`src/rtl/param_piso_serial_tx.sv`:
```
// Parallel-in/serial-out transmitter, MSB first, one bit per clk, with valid/last flags.
// Optional even-parity trailer bit when PARAM_PISO_PARITY_EN is defined.
module param_piso_serial_tx #(
  parameter int width = 8
) (
  input  logic             clk,
  input  logic             rst_n,
  input  logic [width-1:0] data_in,
  input  logic             load_valid,
  output logic             load_ready,
  output logic             data_out,
  output logic             bit_valid,
  output logic             last_bit
);

  localparam int CW = $clog2(width);
  localparam logic [CW-1:0] CNT_INIT = CW'(width - 1);

`ifdef PARAM_PISO_PARITY_EN
  typedef enum logic [1:0] {IDLE, SHIFT, PAR} state_t;
`else
  typedef enum logic {IDLE, SHIFT} state_t;
`endif

  state_t           state;
  state_t           state_nxt;
  logic [width-1:0] sreg;
  logic [CW-1:0]    cnt;
  logic             load;
`ifdef PARAM_PISO_PARITY_EN
  logic             par;
`endif

  assign load_ready = (state == IDLE) && rst_n;
  assign load       = load_valid && load_ready;

  always_ff @(posedge clk) begin
    if (!rst_n) begin
      state <= IDLE;
      sreg  <= '0;
      cnt   <= '0;
`ifdef PARAM_PISO_PARITY_EN
      par   <= 1'b0;
`endif
    end else begin
      state <= state_nxt;
      if (load) begin
        sreg <= data_in;
        cnt  <= CNT_INIT;
`ifdef PARAM_PISO_PARITY_EN
        par  <= ^data_in;
`endif
      end else if (state == SHIFT) begin
        // Zero fill keeps the register clean once the frame has drained.
        sreg <= sreg << 1;
        cnt  <= cnt - 1'b1;
      end
    end
  end

  always_comb begin
    state_nxt = state;
    data_out  = 1'b0;
    bit_valid = 1'b0;
    last_bit  = 1'b0;
    case (state)
      IDLE: begin
        if (load) state_nxt = SHIFT;
      end
      SHIFT: begin
        data_out  = sreg[width-1];
        bit_valid = 1'b1;
        if (cnt == '0) begin
`ifdef PARAM_PISO_PARITY_EN
          state_nxt = PAR;
`else
          state_nxt = IDLE;
          last_bit  = 1'b1;
`endif
        end
      end
`ifdef PARAM_PISO_PARITY_EN
      PAR: begin
        data_out  = par;
        bit_valid = 1'b1;
        last_bit  = 1'b1;
        state_nxt = IDLE;
      end
`endif
      default: state_nxt = IDLE;
    endcase
  end

endmodule

```
`config.mk`:
```
export PLATFORM = ihp-sg13g2
export DESIGN_NAME = param_piso_serial_tx
export DESIGN_NICKNAME = d
export VERILOG_FILES = /design/src/rtl/param_piso_serial_tx.sv
export SDC_FILE = /design/constraint.sdc
export NUM_CORES = 1
export LEC_CHECK = 0
export ABC_AREA = 0
export BUFFER_PORTS_ARGS = -buffer_cell sg13g2_buf_2
export CELL_PAD_IN_SITES_DETAIL_PLACEMENT = 1
export CELL_PAD_IN_SITES_GLOBAL_PLACEMENT = 1
export CORE_AREA = 18 18 81 84
export DETAILED_ROUTE_END_ITERATION = 7
export DIE_AREA = 0 0 99 102
export PLACE_DENSITY_LB_ADDON = 0.1
export SYNTH_ARGS = -nofsm -noshare
export SYNTH_HDL_FRONTEND = slang
export SYNTH_SLANG_ARGS = --single-unit
```
`constraint.sdc`:
```
create_clock -name clk -period 0.8 [get_ports clk]
set_input_delay 0.12 -clock clk [delete_from_list [all_inputs] [get_ports clk]]
set_output_delay 0.12 -clock clk [all_outputs]
set_load 0.1 [all_outputs]
```
`ihp-sg13g2_excerpts/config.mk`:
```
# Some lines of ihp-sg13g2/config.mk
# The design's config.mk overrides what is set with ?=.
export DONT_USE_CELLS += \
sg13g2_lgcp_1 \
sg13g2_sighold \
sg13g2_slgcp_1 \
sg13g2_dfrbp_2
export IO_PLACER_V ?= Metal2
export IO_PLACER_H ?= Metal3
export MIN_ROUTING_LAYER    ?= Metal2
export MAX_ROUTING_LAYER    ?= Metal5
```
`ihp-sg13g2_excerpts/tech.lef`:
```
# Some lines of ihp-sg13g2/lef/sg13g2_tech.lef
LAYER Metal2
  TYPE ROUTING ;
  DIRECTION VERTICAL ;
  PITCH 0.48 ;
  WIDTH 0.20 ;
END Metal2
LAYER Metal3
  TYPE ROUTING ;
  DIRECTION HORIZONTAL ;
  PITCH 0.42 ;
  WIDTH 0.20 ;
END Metal3
LAYER Metal4
  TYPE ROUTING ;
  DIRECTION VERTICAL ;
  PITCH 0.48 ;
  WIDTH 0.20 ;
END Metal4
LAYER Metal5
  TYPE ROUTING ;
  DIRECTION HORIZONTAL ;
  PITCH 0.42 ;
  WIDTH 0.20 ;
END Metal5
# Some lines of ihp-sg13g2/lef/sg13g2_stdcell.lef
SITE CoreSite
  CLASS CORE ;
  SIZE 0.48 BY 3.78 ;
END CoreSite
```
`ihp-sg13g2_excerpts/setRC.tcl`:
```
# Some lines of ihp-sg13g2/setRC.tcl
# kohm/um and pF/um, for estimates until the routed wires are extracted.
set_layer_rc -layer Metal2 -resistance 2.53519E-03 -capacitance 1.69121E-04
set_layer_rc -layer Metal3 -resistance 1.54329E-03 -capacitance 1.82832E-04
set_layer_rc -layer Metal4 -resistance 6.31424E-04 -capacitance 1.66454E-04
set_layer_rc -layer Metal5 -resistance 6.84051E-04 -capacitance 8.57431E-05
set_wire_rc -signal -resistance 2.07259E-03 -capacitance 1.73072E-04
set_wire_rc -clock -resistance 2.48603E-03 -capacitance 1.44812E-04
```
`ihp-sg13g2_excerpts/cells.lib`:
```
/* An excerpt, not the whole library; the values are those that the flow read. It holds, for a
   selection of cell families, the type with the most total area after synthesis of the first run.
   Some cells of the worst setup path after synthesis of the first run are included. Delay tables
   are given for some arcs of that path. Everything else is left out. */
/* ihp-sg13g2/lib/sg13g2_stdcell_typ_1p20V_25C.lib */
library (sg13g2_stdcell_typ_1p20V_25C) {
  delay_model : table_lookup;
  capacitive_load_unit (1,pf);
  leakage_power_unit : "1pW";
  time_unit : "1ns";
  voltage_unit : "1V";
  input_threshold_pct_fall : 50;
  input_threshold_pct_rise : 50;
  nom_temperature : 25;
  nom_voltage : 1.2;
  output_threshold_pct_fall : 50;
  output_threshold_pct_rise : 50;
  slew_lower_threshold_pct_fall : 20;
  slew_lower_threshold_pct_rise : 20;
  slew_upper_threshold_pct_fall : 80;
  slew_upper_threshold_pct_rise : 80;
  operating_conditions (sg13g2_stdcell_typ_1p20V_25C) {
    process : 1;
    temperature : 25;
    voltage : 1.2;
  }
  lu_table_template (TIMING_DELAY_7x7ds1) {
    variable_1 : input_net_transition;
    variable_2 : total_output_net_capacitance;
  }
  cell (sg13g2_a21oi_1) {
    area : 9.072;
    cell_leakage_power : 114.477;
    pin (Y) {
      direction : "output";
      function : "!((A1*A2)+B1)";
    }
    pin (A1) {
      direction : "input";
      capacitance : 0.00301392;
    }
    pin (A2) {
      direction : "input";
      capacitance : 0.00304949;
    }
    pin (B1) {
      direction : "input";
      capacitance : 0.00287829;
    }
  }
  cell (sg13g2_buf_8) {
    area : 23.5872;
    cell_leakage_power : 692.69;
    pin (X) {
      direction : "output";
      function : "A";
    }
    pin (A) {
      direction : "input";
      capacitance : 0.00856578;
    }
  }
  cell (sg13g2_dfrbpq_1) {
    area : 48.9888;
    cell_leakage_power : 510.516;
    pin (Q) {
      direction : "output";
      function : "IQ";
      timing () {
        related_pin : "CLK";
        timing_sense : non_unate;
        timing_type : rising_edge;
        cell_rise (TIMING_DELAY_7x7ds1) {
          index_1 ("0.0186, 0.0966, 0.174, 0.3294, 0.6408, 1.263, 2.5074");
          index_2 ("0.001, 0.0234, 0.039, 0.0648, 0.108, 0.18, 0.3");
          values ( \
            "0.156312, 0.221556, 0.264872, 0.336742, 0.456284, 0.655461, 0.98727", \
            "0.193883, 0.259702, 0.303134, 0.374646, 0.494267, 0.693571, 1.02603", \
            "0.219552, 0.28525, 0.328671, 0.400172, 0.519756, 0.718981, 1.05283", \
            "0.258003, 0.323679, 0.367198, 0.438686, 0.558207, 0.75734, 1.0894", \
            "0.313349, 0.378983, 0.422406, 0.494019, 0.613563, 0.812697, 1.14462", \
            "0.389671, 0.455303, 0.498808, 0.570266, 0.689911, 0.889149, 1.22102", \
            "0.492522, 0.55849, 0.601935, 0.673454, 0.793027, 0.992345, 1.32417" \
          );
        }
      }
    }
    pin (CLK) {
      direction : "input";
      capacitance : 0.00276968;
    }
    pin (D) {
      direction : "input";
      capacitance : 0.00141962;
    }
    pin (RESET_B) {
      direction : "input";
      capacitance : 0.00508666;
    }
    ff (IQ,IQN) {
      clear : "RESET_B'";
      clocked_on : "CLK";
      next_state : "D";
    }
  }
  cell (sg13g2_nand2b_2) {
    area : 14.5152;
    pin (Y) {
      direction : "output";
      function : "!(!A_N*B)";
      timing () {
        related_pin : "B";
        timing_sense : negative_unate;
        timing_type : combinational;
        cell_fall (TIMING_DELAY_7x7ds1) {
          index_1 ("0.0186, 0.0966, 0.174, 0.3294, 0.6408, 1.263, 2.5074");
          index_2 ("0.001, 0.0468, 0.078, 0.1296, 0.216, 0.36, 0.6");
          values ( \
            "0.0274965, 0.129096, 0.195818, 0.305778, 0.489816, 0.795967, 1.30659", \
            "0.0485484, 0.170376, 0.237851, 0.348011, 0.532262, 0.838785, 1.34963", \
            "0.0602434, 0.206255, 0.277839, 0.389677, 0.573805, 0.880281, 1.39175", \
            "0.0761152, 0.262702, 0.346226, 0.467526, 0.655995, 0.963397, 1.47363", \
            "0.099079, 0.347005, 0.453088, 0.598841, 0.810331, 1.13004, 1.64208", \
            "0.131598, 0.468002, 0.607383, 0.796731, 1.05601, 1.42521, 1.97253", \
            "0.178514, 0.631787, 0.824381, 1.07649, 1.41881, 1.88333, 2.53376" \
          );
        }
      }
    }
    pin (A_N) {
      direction : "input";
      capacitance : 0.00219968;
    }
    pin (B) {
      direction : "input";
      capacitance : 0.00561566;
    }
  }
  cell (sg13g2_nor2_1) {
    area : 7.2576;
    pin (Y) {
      direction : "output";
      function : "!(A+B)";
      timing () {
        related_pin : "A";
        timing_sense : negative_unate;
        timing_type : combinational;
        cell_fall (TIMING_DELAY_7x7ds1) {
          index_1 ("0.0186, 0.0966, 0.174, 0.3294, 0.6408, 1.263, 2.5074");
          index_2 ("0.001, 0.0234, 0.039, 0.0648, 0.108, 0.18, 0.3");
          values ( \
            "0.025147, 0.0766595, 0.111257, 0.168277, 0.263659, 0.422567, 0.687349", \
            "0.0514367, 0.123247, 0.160424, 0.218452, 0.313842, 0.472716, 0.7375", \
            "0.0665129, 0.158645, 0.202051, 0.265063, 0.362905, 0.521918, 0.786488", \
            "0.0866908, 0.21205, 0.267323, 0.343777, 0.45335, 0.618683, 0.883989", \
            "0.113926, 0.290583, 0.365769, 0.466, 0.602317, 0.793894, 1.07699", \
            "0.148626, 0.400171, 0.507214, 0.64446, 0.829718, 1.07396, 1.41199", \
            "0.191444, 0.541828, 0.697173, 0.897456, 1.15292, 1.49153, 1.93182" \
          );
        }
      }
    }
    pin (A) {
      direction : "input";
      capacitance : 0.00304068;
    }
    pin (B) {
      direction : "input";
      capacitance : 0.00291906;
    }
  }
  cell (sg13g2_nor2b_1) {
    area : 9.072;
    cell_leakage_power : 130.258;
    pin (Y) {
      direction : "output";
      function : "!(A+!B_N)";
    }
    pin (A) {
      direction : "input";
      capacitance : 0.00292348;
    }
    pin (B_N) {
      direction : "input";
      capacitance : 0.00226593;
    }
  }
  cell (sg13g2_o21ai_1) {
    area : 9.072;
    cell_leakage_power : 126.64;
    pin (Y) {
      direction : "output";
      function : "!((A1+A2)*B1)";
    }
    pin (A1) {
      direction : "input";
      capacitance : 0.00337155;
    }
    pin (A2) {
      direction : "input";
      capacitance : 0.0033406;
    }
    pin (B1) {
      direction : "input";
      capacitance : 0.00320963;
    }
  }
}
```
Cells and area after synthesis of the first run, for the excerpt's cell types
cells by type
  cell type                      number  area of all instances (um2)
  dfrbpq_1                       12      587.9
  a21oi_1                        16      145.2
  o21ai_1                        9       81.6
  buf_8                          3       70.8
  nor2b_1                        7       63.5
  nor2_1                         3       21.8
  nand2b_2                       1       14.5
  types not in the excerpt (10)  15      152.4
  all cells                      66      1137.6

Worst setup path after synthesis of the first run, arc by arc
OpenSTA, ideal clock, no wires.

launch
  kind = register -> register
  clock arrival at the launching flip-flop = 0.0000 ns

arcs
  cell type  pins      edges         input slew (ns)  output load (pF)  cell delay (ns)  arrival at the output (ns)
  dfrbpq_1   CLK to Q  rise to rise  0.0000           0.1343            0.5200           0.5200
  nand2b_2   B to Y    rise to fall  0.5481           0.0114            0.1445           0.6645
  nor3_2     C to Y    fall to rise  0.1193           0.1030            0.5400           1.2045
  nor2_1     A to Y    rise to fall  0.6624           0.0014            0.1186           1.3231

end of the path
  data arrival time = 1.3231 ns
  data required time = 0.6540 ns
  path slack = -0.6691 ns

==> metrics, run 1 <==
CP Data Required Time=0.68 ns; maximum fanout along the worst path=2; Layout Skew=0.00886 ns; number of global-route vias before repair=588; HPWL Detailed=1640 um; first-pass GRT wire length=3550 um; run status=finished, violations left; Port Buffers=14; Layout area overhead=34.4%; post-synth top area share=51.7%; Setup-failing EPs final=3; switch share=21.2%; cell taking the most area after synthesis=dfrbpq_1; clock buffer depth=2; Post-Route WL=2080 um; Synth area leaders=dfrbpq_1 (52%), a21oi_1 (13%), o21ai_1 (7.2%), buf_8 (6.2%), nor2b_1 (5.6%); post-route core utilization=38.1%; combinational power share=19.4%; Clk pwr share=15.9%; initial antenna violation count=0; worst setup margin=-0.0747 ns; Ys Warns=1; Fmax=1140 MHz; Max rail drop VDD=5160 uV; Clock Latency Late Sink=0.17 ns; share of cells above drive strength 1=29.4%; PD cells=906 nW/um^2; Mean Syn Cell Area=17.2 um^2; r2r setup slk=0.03 ns; GR Util All Layers=3.30%; final period utilization=109%; io pins=15; standard cell core area=4010 um^2; First-pass DRT Iterations=4; Metal4 WL=31 um; Distinct cells, synth=17; worst setup path class=reg -> out; num tapcells=0; final hold vios=0; Metal3 WL=883 um; Worst-path clk slew=0.07 ns; drt initial violations=18; Final Net Count=114; RSZ-0062 raised after global routing=yes; Final Critical Period=0.875 ns; ant diodes=0; max-slew violation count=0; clock sinks=12; Post-DRT Antenna Nets=0; DR WL/cell=20.4 um; Crit. End Element=output port; number of CTS-inserted buffers=3; cell row count=17; grt ovf=0; max_cap viols=0; Seq/Total Area, Yosys=51.7%; H-tree levels=1; Synth Instances=66; Hold Crit Class=in -> reg; Internal=1090 uW; setup TNS=-0.100 ns; via count=504; P_sw=294 uW; mapped cell area=1140 um^2; headroom to the max-slew limit=93.4%; largest net degree at the start of global routing=9; drt drc=0; Vias/cell=4.94; CP Launch Type=flip-flop; P_leak=0.155 uW; root buffer cell=buf_2; total die area=10100 um^2; GPL Wtd Cong=0.455; sequential power share=64.7%; slew at the pin with the worst max-slew slack=0.167 ns; failing checks=negative setup slack; crit path DAT=0.75 ns; Die Wd=99 um; DRT Metal2 WL=1170 um; Seq cells post-synth=12; die span in y=102 um; Initial Util=28.4%; max-fanout violation count=0; CTS tree=built
cell type report:
class / instances / area (um^2)
timing repair buffer: 24 / 337
tie: 12 / 87.1
multi-input combinational: 48 / 463
inverter: 2 / 16.3
clock buffer: 4 / 34.5
fill: 290 / 2480
sequential: 12 / 591
final timing paths:
check,cells after the start,from,endpoint
hold reg to reg,2,sreg[1]$_SDFFE_PN0P_,sreg[2]$_SDFFE_PN0P_
hold / removal,3,rst_n,state$_SDFF_PN0_
setup / recovery,3,cnt[0]$_SDFFE_PN0P_,last_bit
setup reg to reg,5,state$_SDFF_PN0_,cnt[2]$_SDFFE_PN0P_
flip-flops by register name (all words and copies together), names as in the netlist:
signal / count
cnt: 3
sreg: 8
state: 1
power by group through the flow:
stage / registers [uW] / clock network (uW) / logic (uW)
detailed placement: 917 / 0 / 243
finish: 897 / 220 / 269
CTS: 895 / 239 / 270
global route: 898 / 264 / 296
global placement: 916 / 0 / 241
floorplan: 926 / 0 / 148
cell usage after synthesis:
master	n
dfrbpq_1	12
inv_4	1
a21oi_1	16
or2_2	1
inv_1	1
nor2b_1	7
nor2_1	3
tiehi	1
nor2_2	1
mux2_1	1
and2_1	2
nor3_2	1
o21ai_1	9
nand2b_2	1
buf_8	3
nand2_1	4
nand3b_1	2
cell usage in the layout (no fill, tap or decap):
master	Yosys	layout
nand2_2	0	1
buf_1	0	7
buf_2	0	15
dfrbpq_1	12	10
a21oi_1	16	16
or2_2	1	1
buf_8	3	4
inv_4	1	1
nor3_2	1	1
inv_1	1	1
buf_16	0	2
nand2b_2	1	1
nor2b_1	7	7
tiehi	1	12
and2_1	2	2
o21ai_1	9	9
nor2_2	1	2
dfrbpq_2	0	2
mux2_1	1	1
nand2_1	4	3
nor2_1	3	2
nand3b_1	2	2
what timing repair did:
item	4_1_cts	5_1_grt
endpoints found under the hold margin	0	0
gates resized for setup	6	2
setup buffers	5	0
pin swaps	3	2
hold buffers	0	0
setup endpoints to repair	4	11
cells by family after synthesis:
family          count (synthesis)  share of synthesized area [%]
mux                             1                           1.59
compound gates                 25                           19.9
other cells                     1                          0.638
buf+inv                         5                           7.66
flops                          12                           51.7
simple gates                   22                           18.5
per-layer routing:
metal / global-route usage (%) / share of wire [%] / up-vias
Metal2: 8.46 / 56 / 205
Metal3: 5.05 / 42 / 4
Metal1: - / - / 295
Metal4: 0 / 1.5 / 0
Metal5: 0 / 0 / -
worst max-delay path, cell delays in order, from the launching register on:
cell and delay, ns:
dfrbpq_2 0.20, nand2b_2 0.11, nor3_2 0.15, buf_16 0.14
metrics by stage:
| stage | area [um^2] | cells | worst slack (ns) | hold slack [ns] | total power (uW) |
|---|---|---|---|---|---|
| 6_report | 1530 | 102 | -0.0747 | 0.123 | 1390 |
| 5_1_grt | 1530 | 102 | -0.133 | 0.124 | 1460 |
| 4_1_cts | 1520 | 102 | -0.0958 | 0.118 | 1400 |
| 3_5_place_dp | 1420 | 93 | 0.0500 | 0.310 | 1160 |
| 3_3_place_gp | 1420 | 93 | 0.0656 | 0.309 | 1160 |
| 2_1_floorplan | 1220 | 77 | -0.446 | 0.260 | 1070 |
No activity file was read; power rests on OpenSTA's default activity.
==> inputs of run 2 (changes only) <==
--- a/config.mk
+++ b/config.mk
@@ -10,6 +10,7 @@
 export CELL_PAD_IN_SITES_DETAIL_PLACEMENT = 1
 export CELL_PAD_IN_SITES_GLOBAL_PLACEMENT = 1
 export CORE_AREA = 18 18 81 84
+export CTS_BUF_LIST = sg13g2_buf_2 sg13g2_buf_4 sg13g2_buf_8
 export DETAILED_ROUTE_END_ITERATION = 7
 export DIE_AREA = 0 0 99 102
 export PLACE_DENSITY_LB_ADDON = 0.1
==> metrics, run 2 (synthesized netlist as in run 1, its figures left out) <==
run status=finished, violations left (unchanged); failing checks=negative setup slack (unchanged); clock sinks=12 (unchanged); CP Launch Type=flip-flop (unchanged); drt drc=0 (unchanged); Port Buffers=14 (unchanged); commonest non-fill, non-tap cells in the layout=a21oi_1 (16), buf_2 (16), tiehi (12) (was a21oi_1 (16), buf_2 (15), tiehi (12)); Fin Hold WS=0.122 ns (was 0.123 ns); Final Critical Period=0.877 ns (was 0.875 ns); Top reg by flops=sreg (unchanged); hold wc startpoint=rst_n (unchanged); P_leak=0.155 uW (about the same); io pins=15 (unchanged); final hold vios=0 (unchanged); number of global-route vias before repair=588 (unchanged); RSZ-0062 raised after global routing=yes (unchanged); r2r setup slk=0.02 ns (was 0.03 ns); ant diodes=0 (unchanged); first-pass GRT wire length=3470 um (was 3550 um); headroom to the max-slew limit=93.4% (unchanged); Setup-failing EPs final=3 (unchanged); Post-Route WL=2030 um (was 2080 um); standard cell core area=4010 um^2 (unchanged); maximum fanout along the worst path=2 (unchanged); worst setup path class=reg -> out (unchanged); root buffer cell=buf_2 (unchanged); worst setup margin=-0.0767 ns (was -0.0747 ns); slew at the pin with the worst max-slew slack=0.167 ns (unchanged); CTS Hold Bufs=0 (unchanged); Initial Util=28.4% (unchanged); largest registers=sreg (8), cnt (3), state (1) (unchanged); Die Wd=99 um (unchanged); Layout area overhead=34.6% (was 34.4%); initial antenna violation count=0 (unchanged); CP Data Required Time=0.68 ns (about the same); Fmax=1140 MHz (about the same); Layout Skew=0.00714 ns (was 0.00886 ns); Crit. End Element=output port (unchanged); max_cap viols=0 (unchanged); Vias/cell=4.92 (was 4.94); max-fanout violation count=0 (unchanged); Worst-path clk slew=0.07 ns (about the same); GPL Wtd Cong=0.455 (unchanged); Hold Crit Class=in -> reg (unchanged); drt initial violations=21 (was 18); num tapcells=0 (unchanged); PD cells=912 nW/um^2 (was 906 nW/um^2); max reg flops=8 (unchanged); setup TNS=-0.110 ns (was -0.100 ns); Post-DRT Antenna Nets=0 (unchanged); final period utilization=110% (was 109%); Filler Cell Count=291 (was 290); DR WL/cell=19.9 um (was 20.4 um); share of cells above drive strength 1=30.4% (was 29.4%); grt ovf=0 (unchanged); First-pass DRT Iterations=4 (unchanged); crit path DAT=0.76 ns (was 0.75 ns); H-tree levels=1 (unchanged); CTS tree=built (unchanged); clock buffer depth=2 (unchanged); die span in y=102 um (unchanged); total die area=10100 um^2 (unchanged); Final Net Count=114 (unchanged); max-slew violation count=0 (unchanged); number of CTS-inserted buffers=3 (unchanged); largest net degree at the start of global routing=9 (unchanged); GR Util All Layers=3.21% (was 3.30%); via count=502 (was 504); cell row count=17 (unchanged); r2r startpoint=state$_SDFF_PN0_ (unchanged); Max rail drop VDD=5110 uV (was 5160 uV); worst reg2reg path depth=5 (unchanged); Hold Path End=state$_SDFF_PN0_ (unchanged); Clock Latency Late Sink=0.17 ns (about the same); WHS Path Cells=3 (unchanged); HPWL Detailed=1640 um (unchanged); FF-to-FF End=cnt[2]$_SDFFE_PN0P_ (unchanged)
[run 2: cell count changes in the layout (fill, tap and decap cells not counted)]
cell   change
buf_1      -1
buf_2      +1
[run 2: area by class of cell]
class	instances	area (um^2)	area share (%)
multi-input combinational	48	463	30.2
clock buffer	4	36.3	2.37
tie	12	87.1	5.69
timing repair buffer	24	337	22.0
sequential	12	591	38.6
inverter	2	16.3	1.07
[run 2: metrics by stage]
| stage | cells | util (%) | area [um^2] | total power (uW) | setup slack, ns |
|---|---|---|---|---|---|
| floorplan | 77 | - | 1220 | 1070 | -0.446 |
| CTS | 102 | 38.0 | 1520 | 1410 | -0.0958 |
| finish | 102 | 38.2 | 1530 | 1400 | -0.0767 |
| detailed placement | 93 | 35.4 | 1420 | 1160 | 0.0500 |
| global route | 102 | 38.2 | 1530 | 1460 | -0.136 |
| global placement | 93 | 35.4 | 1420 | 1160 | 0.0656 |
[run 2: worst max-delay path by stage]
stage	start	to	depth (start not counted)	slack (ns)
2_1_floorplan	state$_SDFF_PN0_	state$_SDFF_PN0_	3	-0.45
4_1_cts	cnt[0]$_SDFFE_PN0P_	last_bit	3	-0.1
3_3_place_gp	cnt[0]$_SDFFE_PN0P_	last_bit	3	0.07
3_5_place_dp	cnt[0]$_SDFFE_PN0P_	last_bit	3	0.05
6_report	cnt[0]$_SDFFE_PN0P_	last_bit	3	-0.08
5_1_grt	cnt[0]$_SDFFE_PN0P_	last_bit	3	-0.14
[run 2: critical path: stages (launching register included)]
cell      delay, ns
dfrbpq_2       0.20
nand2b_2       0.11
nor3_2         0.15
buf_16         0.14
[run 2: what timing repair did]
item,CTS,global route
setup buffers,5,0
setup endpoints to repair,4,11
resized for setup,6,2
pin swaps,3,2
[run 2: where the power goes]
part           internal [uW]  switching [uW]
combinational            129             140
clock                   99.0             132
sequential               874            22.2
[run 2: layer usage]
layer | vias to the layer above | track usage [%] | routed length (um)
Metal3 | 4 | 5.05 | 872
Metal5 | - | 0 | 0
Metal4 | 0 | 0 | 31
Metal1 | 296 | - | -
Metal2 | 202 | 8.09 | 1120
